<file path="config.mk">
export PLATFORM = asap7
export DESIGN_NAME = pc_sequencer
export DESIGN_NICKNAME = d
export VERILOG_FILES = /design/src/rtl/pc_sequencer.sv
export SDC_FILE = /design/constraint.sdc
export NUM_CORES = 1
export LEC_CHECK = 0
export ABC_AREA = 1
export BUFFER_PORTS_ARGS = -buffer_cell BUFx4_ASAP7_75t_R
export CAP_MARGIN = 20
export CORE_MARGIN = 2.5
export CORE_UTILIZATION = 35
export CORNER = TC
export CTS_BUF_LIST = BUFx16f_ASAP7_75t_R
export DETAILED_ROUTE_END_ITERATION = 8
export SYNTH_ARGS = -nofsm -noshare
export SYNTH_HDL_FRONTEND = slang
export SYNTH_SLANG_ARGS = --single-unit
</file>
<file path="constraint.sdc">
# times in ps, capacitances in fF
create_clock -name clk -period 420 [get_ports clk]
set_input_delay 21 -clock clk [delete_from_list [all_inputs] [get_ports clk]]
set_output_delay 21 -clock clk [all_outputs]
set_load 5 [all_outputs]
</file>
<file path="src/rtl/pc_sequencer.sv">
// Program-counter sequencer: sequential advance, branch/jump redirect, BUSYWAIT stall.
// Optional saturating stall counter enabled by defining PC_SEQ_STALL_COUNT_EN.
module pc_sequencer #(
    parameter int unsigned          PC_WIDTH     = 32,
    parameter logic [PC_WIDTH-1:0]  RESET_VECTOR = '0,
    parameter int unsigned          INC          = 4
) (
    input  logic                clk,
    input  logic                reset,
    input  logic                busywait,
    input  logic                jump,
    input  logic                branch,
    input  logic                branch_ne,
    input  logic                zero,
    input  logic [7:0]          offset,
    output logic [PC_WIDTH-1:0] pc,
    output logic [PC_WIDTH-1:0] pc_plus4,
    output logic                taken,
    output logic                stalled
`ifdef PC_SEQ_STALL_COUNT_EN
    ,
    output logic [15:0]         stall_cycles
`endif
);

    typedef enum logic [1:0] {StBoot, StRun, StStall} state_t;

    state_t                state_q, state_d;
    logic [PC_WIDTH-1:0]   pc_q, pc_d;
    logic                  taken_q, taken_d;
    logic                  stalled_q, stalled_d;
    logic [PC_WIDTH-1:0]   offset_ext;
    logic [PC_WIDTH-1:0]   target;
    logic [PC_WIDTH-1:0]   next_pc;
    logic                  redirect;

    assign pc_plus4   = pc_q + PC_WIDTH'(INC);
    assign offset_ext = {{(PC_WIDTH-8){offset[7]}}, offset};
    assign target     = pc_plus4 + (offset_ext << 2);
    assign redirect   = jump | (branch & zero) | (branch_ne & ~zero);
    assign next_pc    = redirect ? target : pc_plus4;

    always_comb begin
        state_d   = state_q;
        pc_d      = pc_q;
        taken_d   = 1'b0;
        stalled_d = 1'b0;
        unique case (state_q)
            StBoot: begin
                // Hold the vector one cycle so the I-cache can fetch it.
                state_d = StRun;
            end
            StRun, StStall: begin
                if (busywait) begin
                    state_d   = StStall;
                    stalled_d = 1'b1;
                end else begin
                    state_d = StRun;
                    pc_d    = next_pc;
                    taken_d = redirect;
                end
            end
            default: state_d = StBoot;
        endcase
    end

    always_ff @(posedge clk) begin
        if (!reset) begin
            state_q   <= StBoot;
            pc_q      <= RESET_VECTOR;
            taken_q   <= 1'b0;
            stalled_q <= 1'b0;
        end else begin
            state_q   <= state_d;
            pc_q      <= pc_d;
            taken_q   <= taken_d;
            stalled_q <= stalled_d;
        end
    end

    assign pc      = pc_q;
    assign taken   = taken_q;
    assign stalled = stalled_q;

`ifdef PC_SEQ_STALL_COUNT_EN
    logic [15:0] stall_cnt_q;

    // The entry edge is spent in RUN, so only edges already in STALL count.
    always_ff @(posedge clk) begin
        if (!reset) begin
            stall_cnt_q <= '0;
        end else if ((state_q == StStall) && busywait && (stall_cnt_q != 16'hFFFF)) begin
            stall_cnt_q <= stall_cnt_q + 16'd1;
        end
    end

    assign stall_cycles = stall_cnt_q;
`endif

endmodule
</file>
---- Yosys cells after proc, flatten, opt, wreduce, memory -nomap -nowiden ----
Cells that the tools add are included.
word-level totals
  word-level logic and storage cells ...... 25
  register bits after elaboration ......... 36
  output and inout port bits .............. 66
operators by class
  $add $sub $neg .......................... 2
  mux-type cells .......................... 4
  reductions and logical operators ........ 5
  equality and inequality tests ........... 2
  bitwise logic cells ..................... 8
operators by type and width
  kind                     count
  $add A32 B3 Y32 const B  1
  $add A32 B32 Y32         1
  $mux W32                 1
  $not A1 Y1               4
  $pmux W2 S2              1
  $reduce_and A2 Y1        2
  $reduce_or A3 Y1         1
  $and A1 B1 Y1            2
  $eq A2 B1 Y1 const B     1
  $eq A2 B2 Y1 const B     1
  $logic_not A2 Y1         1
  $mux W2                  1
  $or A1 B1 Y1             2
  $reduce_or A2 Y1         1
  $mux W1                  1

---- Depth between registers and ports, before layout ----
Gate-level depths: netlist of run 1.
  depth in word-level cells ............... 4
  gate-level depth with buffers ........... 21
  depth with buffers taken out ............ 20

---- Worst setup path after synthesis of run 1 ----
No wires, ideal clock.
  path kind ............................... register to register
  start point ............................. reg pc_q[2], in the netlist pc[2]
  end point ............................... reg pc_q[29], in the netlist pc[29]
  path buffers ............................ 1
  path slack .............................. -63.3 ps
  cell stages (with the launch flop) ...... 20
  period minus slack after synthesis ...... 483.3 ps
  required time ........................... 398.4 ps
  data arrival time ....................... 461.6 ps
  cells stage by stage .................... DFFHQNx1 BUFx6f NOR2x2 NAND2x2 NOR2x2 NAND2x2 INVx1 NAND2x1 NAND2x1 XOR2x2 NOR2x1 INVx1 NOR2x1 NAND2x1 NOR2x1 INVx1 AOI21x1 OAI21x1 NAND2x1 AOI21x1
on the way
  longest elaborated chain between the ends .. 3
RTL lines
  what                    RTL line  RTL
  start, declared         29        logic [PC_WIDTH-1:0] pc_q, pc_d;
  start signal, assigned  75        pc_q <= pc_d;
  $add A32 B3 Y32 *       37        assign pc_plus4 = pc_q + PC_WIDTH'(INC);
  $add A32 B32 Y32        39        assign target = pc_plus4 + (offset_ext << 2);
  $mux W32 *              41        assign next_pc = redirect ? target : pc_plus4;
Mark *: on every way between the ends. The rest lies on a longest branch, timed or not.
A chain may end at the register's enable or synchronous reset.

---- Final worst setup path of run 1 ----
  start point ............................. reg pc_q[2], in the netlist pc[2]
  end point ............................... reg pc_q[27], in the netlist pc[27]
Same word-level chain as after synthesis.

==> results.tsv, run 1 <==
metric	value	unit
synth_top_area_cell	NOR2x1	
num_vias	7150	
fin_skew	3.20	ps
chipWidth	20.1	um
core_area	224	sq um
drt_pass1_iterations	3	
clock_latency	42	ps
gr-usage-all-layers	6.66	%
cts.sinks	34	
multi_input_area	64.4	sq um
grt_max_degree	42	
ctsHoldBuffers	0	
critical_path.slowest_cell	DFFHQNx2	
diodes	0	
endpoint	pc[27]	
drtAntennaViolNets	0	
final_hold_viol_count	0	
start_util	35.8	%
row_count	55	
outcome	finished with violations	
regArea	9.93	sq um
tightestPinTransition	157	ps
synth_top_area_share	12.7	%
min_path_cells	2	
ys_ff_latch	34	
yosys_warnings	1	
die_y	20.1	um
drtIter0Drc	53	
drc_errors	0	
worst_slack	-24.9	ps
place_ws	-28.3	ps
r2r-start	pc[2]	
first_global_vias	6662	
place.gp.congestion	0.576	
routed_wl	2.27	mm
path_depth	17	
cts_buffers	5	
yosysMostFrequentCell	INVx1	
cts_tree	built	
p_leak	119	nW
ys_top_cells_by_area	NOR2x1 13%, NAND2x1 13%, DFFHQNx1 12%	
power_density	5430	nW/um^2
r2r-end	pc[27]	
clock-root-buffer	BUFx16f	
worst_ep_required_time	443	ps
syn_avg_cell_area	0.103	sq um
final-max-slew-violation-count	0	
period_share	106	%
synth_flop_cell	DFFHQNx1	
crit_start	pc[2]	
max_freq	2250	MHz
maxSlewHeadroom	50.9	%
cp_max_fo	5	
period_needed	445	ps
syn_area	80.0	sq um
finalSetupViolCount	19	
synth_cells	778	
path_clk_slew	11	ps
rsz0062_at_grt	true	
io_buffers	76	
r2r_setup_slack	-25	ps
fin_util	49.9	%
grt_pass1_wl	3.47	mm
ys_seq_area_share	12.4	%
synthArstFlopShare	0	%
drt-vias-per-instance	6.24	
end_kind	flop	
htreeDepth	2	
die_area	405	sq um
hold_class	in -> reg	
peakVddDrop	2330	uV
cp.arrival	468	ps
wl_per_cell	1.98	um
critical-path-top-delay-family	simple AND/OR/NAND/NOR gates	
startpoint_type	flop	
fillerInstances	1249	
nets	1052	
cts.path.max_buffers	2	
overflow	0	
ioPinCount	81	
violations	setup timing	
synthToLayoutAreaGrowth	39.5	%
slowest_delay	63	ps
crit_type	reg -> reg	
rr_worst_depth	17	
crit_buf_inv	2	
drive_above_1_share	47.5	%
dpl.hpwl	1.92	mm
timing.max_cap.violations	0	
synth_common_cells	129 x INVx1, 116 x NOR2x1, 115 x NAND2x1	
worstPathCellList	NOR2x2 > BUFx6f > NAND2x2 > NOR2x2 > NAND2x2 > XOR2x2 > XOR2x2 > NOR2x2 > AO21x1 > INVx1 > NAND2x1 > NAND2x1 > NAND2x1 > NOR2x1 > AND2x2 > OAI21x1 > AOI21x1	
ys_types	28	
cell type report:
| class | count | share of cell area [%] |
|---|---|---|
| Sequential cell | 34 | 8.89 |
| Tie cell | 4 | 0.157 |
| Clock inverter | 3 | 0.183 |
| Multi-Input combinational cell | 581 | 57.7 |
| Timing Repair Buffer | 279 | 23.5 |
| Tap cell | 110 | 2.87 |
| Clock buffer | 5 | 1.44 |
| Inverter | 130 | 5.28 |
through the flow:
| step | cell area (sq um) | setup TNS (ps) | hold slack [ps] | instances | total power [mW] |
|---|---|---|---|---|---|
| final | 112 | -293 | 7.39 | 1146 | 0.606 |
| after global placement | 105 | -261 | 51.2 | 1111 | 0.461 |
| after floorplan | 80.5 | -750 | 23.6 | 781 | 0.355 |
| after detailed placement | 105 | -314 | 51.3 | 1111 | 0.462 |
| after CTS | 109 | -256 | 5.94 | 1130 | 0.598 |
| after global routing | 112 | -614 | 5.17 | 1146 | 0.626 |
power by group:
part           leakage [nW]  internal [mW]  switching, mW
registers              7.63          0.111        0.00902
logic                   108          0.168          0.187
clock network          2.76         0.0845         0.0466
total                   119          0.364          0.242
registers in the layout, summed over array words and instances, names as in the netlist:
name and flops:
pc 30, state_q 2, taken 1, stalled 1
placed cells by master (no fill, tap or decap), types with 20 or more instances in the layout:
cell type  instances
AND2x2            29
AO21x1            41
AOI21x1           49
BUFx3            191
BUFx4             76
DFFHQNx1          33
INVx1            117
NAND2x1          100
NAND2x2           22
NOR2x1           104
NOR2x2            20
OA21x2            58
OAI21x1           58
XOR2x2            45
what timing repair did:
item                       in CTS  in global routing
pin swaps                      41                 67
setup endpoints to repair      20                 23
setup buffers                  11                 16
resized for setup              18                 27
routing by layer:
metal  part of all wire, %  wire length [um]  up-vias  GRT usage [%]
M3                      51              1150      283           14.3
M6                       0                 0        0              0
M5                     2.1                48        0           1.10
M2                      38               870     3892           14.3
M1                       -                 -     2927              -
M4                     8.9               201       48           2.22
M7                       0                 0        -              0
worst reg2reg max path, stage by stage (launching register included):
cell	delay [ps]
DFFHQNx2	63
NOR2x2	22
BUFx6f	22
NAND2x2	13
NOR2x2	26
NAND2x2	30
XOR2x2	41
XOR2x2	47
NOR2x2	16
AO21x1	28
INVx1	13
NAND2x1	13
NAND2x1	15
NAND2x1	11
NOR2x1	16
AND2x2	26
OAI21x1	11
AOI21x1	13
worst min-delay path by stage:
stage                  start          to  slack, ps
finish              busywait  state_q[1]          7
global route        busywait  state_q[1]          5
CTS                 busywait  state_q[1]          6
detailed placement  busywait  state_q[1]         51
global placement    busywait     stalled         51
floorplan           busywait     stalled         24
cell families (layout without fill, tap and decap cells):
logic type,Yosys count,count (layout),synth area share [%]
and+or+nand+nor,319,319,38.9
xor gates and xnor gates,48,48,9.64
adders and majority gates,3,3,0.674
AOI/OAI and AO/OA,211,211,28.2
buffers and inverters,162,417,10.1
DFF,34,34,12.4
other,1,4,0.0546
Power figures use the tool's default switching activity.
==> run 2, diff against run 1 <==
--- a/config.mk
+++ b/config.mk
@@ -9,7 +9,7 @@
 export BUFFER_PORTS_ARGS = -buffer_cell BUFx4_ASAP7_75t_R
 export CAP_MARGIN = 20
 export CORE_MARGIN = 2.5
-export CORE_UTILIZATION = 35
+export CORE_UTILIZATION = 25
 export CORNER = TC
 export CTS_BUF_LIST = BUFx16f_ASAP7_75t_R
 export DETAILED_ROUTE_END_ITERATION = 8
==> run 2 against run 1 <==
The run still ends with setup timing unresolved; clock power about the same; non-clock buffer count decreased by 1; critical path depth increased by 1; setup slack got worse by 1.7 ps; critical endpoint is now pc[29]; largest cell class unchanged.
==> results.tsv, run 2 (synthesis results as in run 1) <==
metric	value	unit
outcome	finished with violations	
violations	setup timing	
rsz0062_at_grt	true	
cp.arrival	478	ps
r2r-start	pc[2]	
final_area	111	sq um
drtAntennaViolNets	0	
finalSetupViolCount	20	
placed_area	105	sq um
cts_tree	built	
drc_errors	0	
timing.hold.ws	6.36	ps
ioPinCount	81	
period_needed	447	ps
chipWidth	22.9	um
m4_wirelength	257	um
grt_pass1_wl	3.60	mm
max_freq	2240	MHz
worst_slack	-26.7	ps
final_cell_mix	191 x BUFx3, 118 x INVx1, 109 x NOR2x1	
power_density	5410	nW/um^2
r2r_setup_slack	-27	ps
drt_pass1_iterations	4	
gr-usage-all-layers	5.36	%
nets	1051	
die_y	22.9	um
clock_latency	42	ps
htreeDepth	2	
routed_wl	2.39	mm
final-max-slew-violation-count	0	
m2_length	978	um
path_clk_slew	12	ps
worst_ep_required_time	451	ps
place_ws	-26.5	ps
cts.sinks	34	
r2r-end	pc[29]	
die_area	524	sq um
peakVddDrop	2070	uV
hold_class	in -> reg	
timing.max_cap.violations	0	
min_path_cells	2	
dpl.hpwl	2.02	mm
maxSlewHeadroom	53.3	%
swShare	40.1	%
drtIter0Drc	87	
clock-root-buffer	BUFx16f	
end_kind	flop	
tns	-308	ps
start_util	25.6	%
core_area	313	sq um
p_leak	118	nW
startpoint_type	flop	
fin_util	35.5	%
io_buffers	76	
fin_skew	3.22	ps
period_share	106	%
diodes	0	
cts.path.max_buffers	2	
num_vias	7173	
first_global_vias	6590	
place.gp.congestion	0.590	
pwr-share-clk	21.6	%
cts_buffers	5	
tightestPinTransition	149	ps
combinationalPowerShare	58.6	%
drt-vias-per-instance	6.16	
crit_type	reg -> reg	
fillerInstances	1529	
p_int	360	uW
rr_worst_depth	18	
netSwitchingPower	241	uW
drive_above_1_share	46.0	%
whs_endpoint	state_q[1]	
final_common_cell	BUFx3	
largest_reg_flops	30	
synthToLayoutAreaGrowth	38.7	%
row_count	65	
cp_max_fo	5	
wl_per_cell	2.05	um
grt_max_degree	42	
seqPwrFrac	19.8	%
hold_start	busywait	
top_layer	M5	
overflow	0	
wl_m3	1.13	mm
final_hold_viol_count	0	
==> run 2: final cells by class <==
cell class	count	area (sq um)	area share, %
Multi-Input combinational cell	581	63.4	57.1
Sequential cell	34	9.93	8.94
Inverter	130	5.88	5.29
Timing Repair Buffer	278	26.1	23.5
Clock buffer	5	1.60	1.44
Tap cell	130	3.79	3.41
Clock inverter	3	0.175	0.158
Tie cell	4	0.175	0.158
==> run 2: worst max-delay path: stages, from the launching register on <==
cell,delay (ps)
DFFHQNx2,63
NOR2x2,21
NAND2x2,29
NOR2x2,30
NAND2x2,26
NAND2x1,18
NAND2x1,19
NOR2x1,18
OAI21x1,32
NOR2x1,25
NAND2x1,17
NAND2x1,16
NAND2x1,21
NOR2x1,17
BUFx3,22
NOR3x1,15
OAI21x1,14
NAND2x1,19
AOI21x1,11
==> run 2: how the worst max path moves through the flow <==
stage,start,endpoint
floorplan,pc[2],pc[31]
global placement,pc[2],pc[29]
detailed placement,pc[10],pc[30]
CTS,pc[7],pc[29]
global route,pc[2],pc[30]
finish,pc[2],pc[29]
==> run 2: power by group through the flow <==
stage	clock network [mW]	registers, mW	logic (mW)
2_1_floorplan	0	0.122	0.233
3_3_place_gp	0	0.121	0.341
3_5_place_dp	0	0.122	0.341
4_1_cts	0.130	0.119	0.349
5_1_grt	0.133	0.119	0.368
6_report	0.130	0.119	0.353
==> run 2: through the flow <==
step / std cells / power [mW]
2_1_floorplan: 781 / 0.355
3_3_place_gp: 1127 / 0.462
3_5_place_dp: 1127 / 0.462
4_1_cts: 1154 / 0.599
5_1_grt: 1165 / 0.621
6_report: 1165 / 0.601
==> run 2: routing by layer <==
layer,vias up,global-route usage [%]
M6,0,0
M3,364,10.7
M5,0,0.467
M1,2926,-
M4,29,2.32
M2,3854,12.4
M7,-,0
==> run 2: repair_timing <==
item,4_1_cts,5_1_grt
pin swaps,57,52
endpoints found under the setup margin,20,22
setup buffers,19,12
hold buffers,0,0
gates resized for setup,21,9
==> run 3, diff against run 2 <==
--- a/config.mk
+++ b/config.mk
@@ -6,13 +6,13 @@
 export NUM_CORES = 1
 export LEC_CHECK = 0
 export ABC_AREA = 1
-export BUFFER_PORTS_ARGS = -buffer_cell BUFx4_ASAP7_75t_R
 export CAP_MARGIN = 20
 export CORE_MARGIN = 2.5
 export CORE_UTILIZATION = 25
 export CORNER = TC
 export CTS_BUF_LIST = BUFx16f_ASAP7_75t_R
 export DETAILED_ROUTE_END_ITERATION = 8
+export DONT_BUFFER_PORTS = 1
 export SYNTH_ARGS = -nofsm -noshare
 export SYNTH_HDL_FRONTEND = slang
 export SYNTH_SLANG_ARGS = --single-unit
==> run 3 against run 2 <==
The flow still finishes with violations (setup timing); non-clock buffer count is 39 lower; sequential power about the same; design area fell by 3.2%; clock skew decreased by 0.077 ps; critical path type unchanged; critical endpoint is now pc[12]; largest power group unchanged; highest routed layer is now M6.
==> results.tsv, run 3 (synthesis results as in run 1) <==
metric	value	unit
outcome	finished with violations	
violations	setup timing	
start_util	25.6	%
period_share	105	%
cp_max_fo	5	
rr_worst_depth	17	
num_vias	7159	
wl_m3	1.14	mm
r2r-start	pc[2]	
crit_path_frequent_cell	NOR2x1	
worst_ep_required_time	450	ps
final_hold_viol_count	0	
maxSlewHeadroom	49.7	%
final_area	107	sq um
tightestPinTransition	161	ps
drtIter0Drc	64	
end_kind	flop	
tns	-278	ps
critical-path-top-delay-family	simple AND/OR/NAND/NOR gates	
drtAntennaViolNets	0	
timing.max_cap.violations	0	
placed_cells	1075	
cts_buffers	5	
final_common_cell	BUFx3	
peakVddDrop	2680	uV
die_area	524	sq um
io_buffers	0	
die_y	22.9	um
p_leak	111	nW
gr-usage-all-layers	5.48	%
drt-vias-per-instance	6.36	
power_density	5610	nW/um^2
path_clk_slew	12	ps
crit_buf_inv	4	
clock_latency	42	ps
hold_class	in -> reg	
slowest_delay	63	ps
place.gp.congestion	0.584	
cp.arrival	473	ps
m4_wirelength	325	um
largest_reg_flops	30	
htreeDepth	2	
finalNonFillerCells	1126	
wl_per_cell	2.19	um
final-max-slew-violation-count	0	
crit_start	pc[2]	
worst_slack	-22.4	ps
grt_pass1_wl	3.61	mm
rsz0062_at_grt	true	
cts.sinks	34	
max_freq	2260	MHz
nets	1012	
final_cell_mix	220 x BUFx3, 115 x INVx1, 106 x NOR2x1	
grt_max_degree	42	
finalSetupViolCount	21	
cts.path.max_buffers	2	
crit_type	reg -> reg	
dpl.hpwl	1.99	mm
fin_skew	3.14	ps
routed_wl	2.47	mm
path_depth	17	
drive_above_1_share	45.3	%
synthToLayoutAreaGrowth	34.3	%
chipWidth	22.9	um
core_area	313	sq um
row_count	65	
period_needed	442	ps
startpoint_type	flop	
diodes	0	
drt_pass1_iterations	4	
min_path_cells	2	
m2_length	973	um
placed_area	99.3	sq um
first_global_vias	6275	
clock-root-buffer	BUFx16f	
drc_errors	0	
critical_path.slowest_cell	DFFHQNx2	
cts_tree	built	
hold_start	offset[0]	
overflow	0	
ioPinCount	81	
worstPathCellList	NOR2x2 > BUFx6f > NAND2x2 > NOR2x2 > BUFx3 > XOR2x2 > NOR2x1 > NOR2x1 > AO21x1 > INVx2 > OAI21x1 > NOR2x1 > BUFx3 > XOR2x2 > OA21x2 > AO21x1 > AND2x2	
run 3: cell types whose count changed in the layout (fill, tap and decap cells not counted), moves of 3 or more:
cell     delta
BUFx2       +7
INVx1       -3
INVx2       +3
NAND2x2     +6
BUFx4      -76
NAND2x1     -6
NOR2x1      -3
BUFx3      +29
NOR2x2      +3
run 3: worst paths after layout:
kind / endpoint / slack, ps
max reg2reg: pc[12] / -22
min reg2reg: pc[31] / 73
min: pc[2] / 7
max: pc[12] / -22
run 3: worst register-to-register path: stages, from the launching register on:
cell	delay, ps
DFFHQNx2	63
NOR2x2	21
BUFx6f	23
NAND2x2	13
NOR2x2	25
BUFx3	26
XOR2x2	32
NOR2x1	13
NOR2x1	30
AO21x1	27
INVx2	12
OAI21x1	19
NOR2x1	17
BUFx3	22
XOR2x2	32
OA21x2	21
AO21x1	16
AND2x2	20
run 3: final cells by class:
type / instances / area [sq um]
Timing Repair Buffer: 239 / 21.5
Clock inverter: 2 / 0.117
Sequential cell: 34 / 9.94
Clock buffer: 6 / 1.92
Tie cell: 4 / 0.175
Tap cell: 130 / 3.79
Inverter: 130 / 5.90
Fill cell: 1508 / 205
Multi-Input combinational cell: 581 / 64.1
run 3: per-layer routing:
layer  vias up  global-route usage, %  share of wire (%)
M6           0                      0               0.12
M4          38                   2.63                 13
M7           -                      0                  0
M1        2848                      -                  -
M3         404                   10.6                 46
M2        3866                   12.8                 39
M5           3                  0.527                1.1
run 3: metrics by stage:
| stage | total power [mW] | hold WS, ps | util [%] | worst slack (ps) |
|---|---|---|---|---|
| after floorplan | 0.355 | 23.6 | - | -47.9 |
| after global placement | 0.437 | 24.0 | 31.8 | -27.0 |
| after detailed placement | 0.438 | 24.4 | 31.8 | -27.9 |
| after CTS | 0.596 | 5.96 | 33.4 | -16.0 |
| after global routing | 0.622 | 7.12 | 34.4 | -36.3 |
| final | 0.602 | 6.84 | 34.4 | -22.4 |
run 3: timing repair:
item,CTS,global route
endpoints found under the hold margin,16,0
pin swaps,55,58
endpoints found under the setup margin,20,21
setup buffers,15,21
hold buffers,7,0
resized for setup,23,22
run 3: power breakdown:
part           internal (mW)  switching [mW]  leakage (nW)
Combinational          0.152           0.182           101
Sequential             0.110         0.00891          7.68
Clock                 0.0995          0.0494          3.17
Total                  0.362           0.241           111
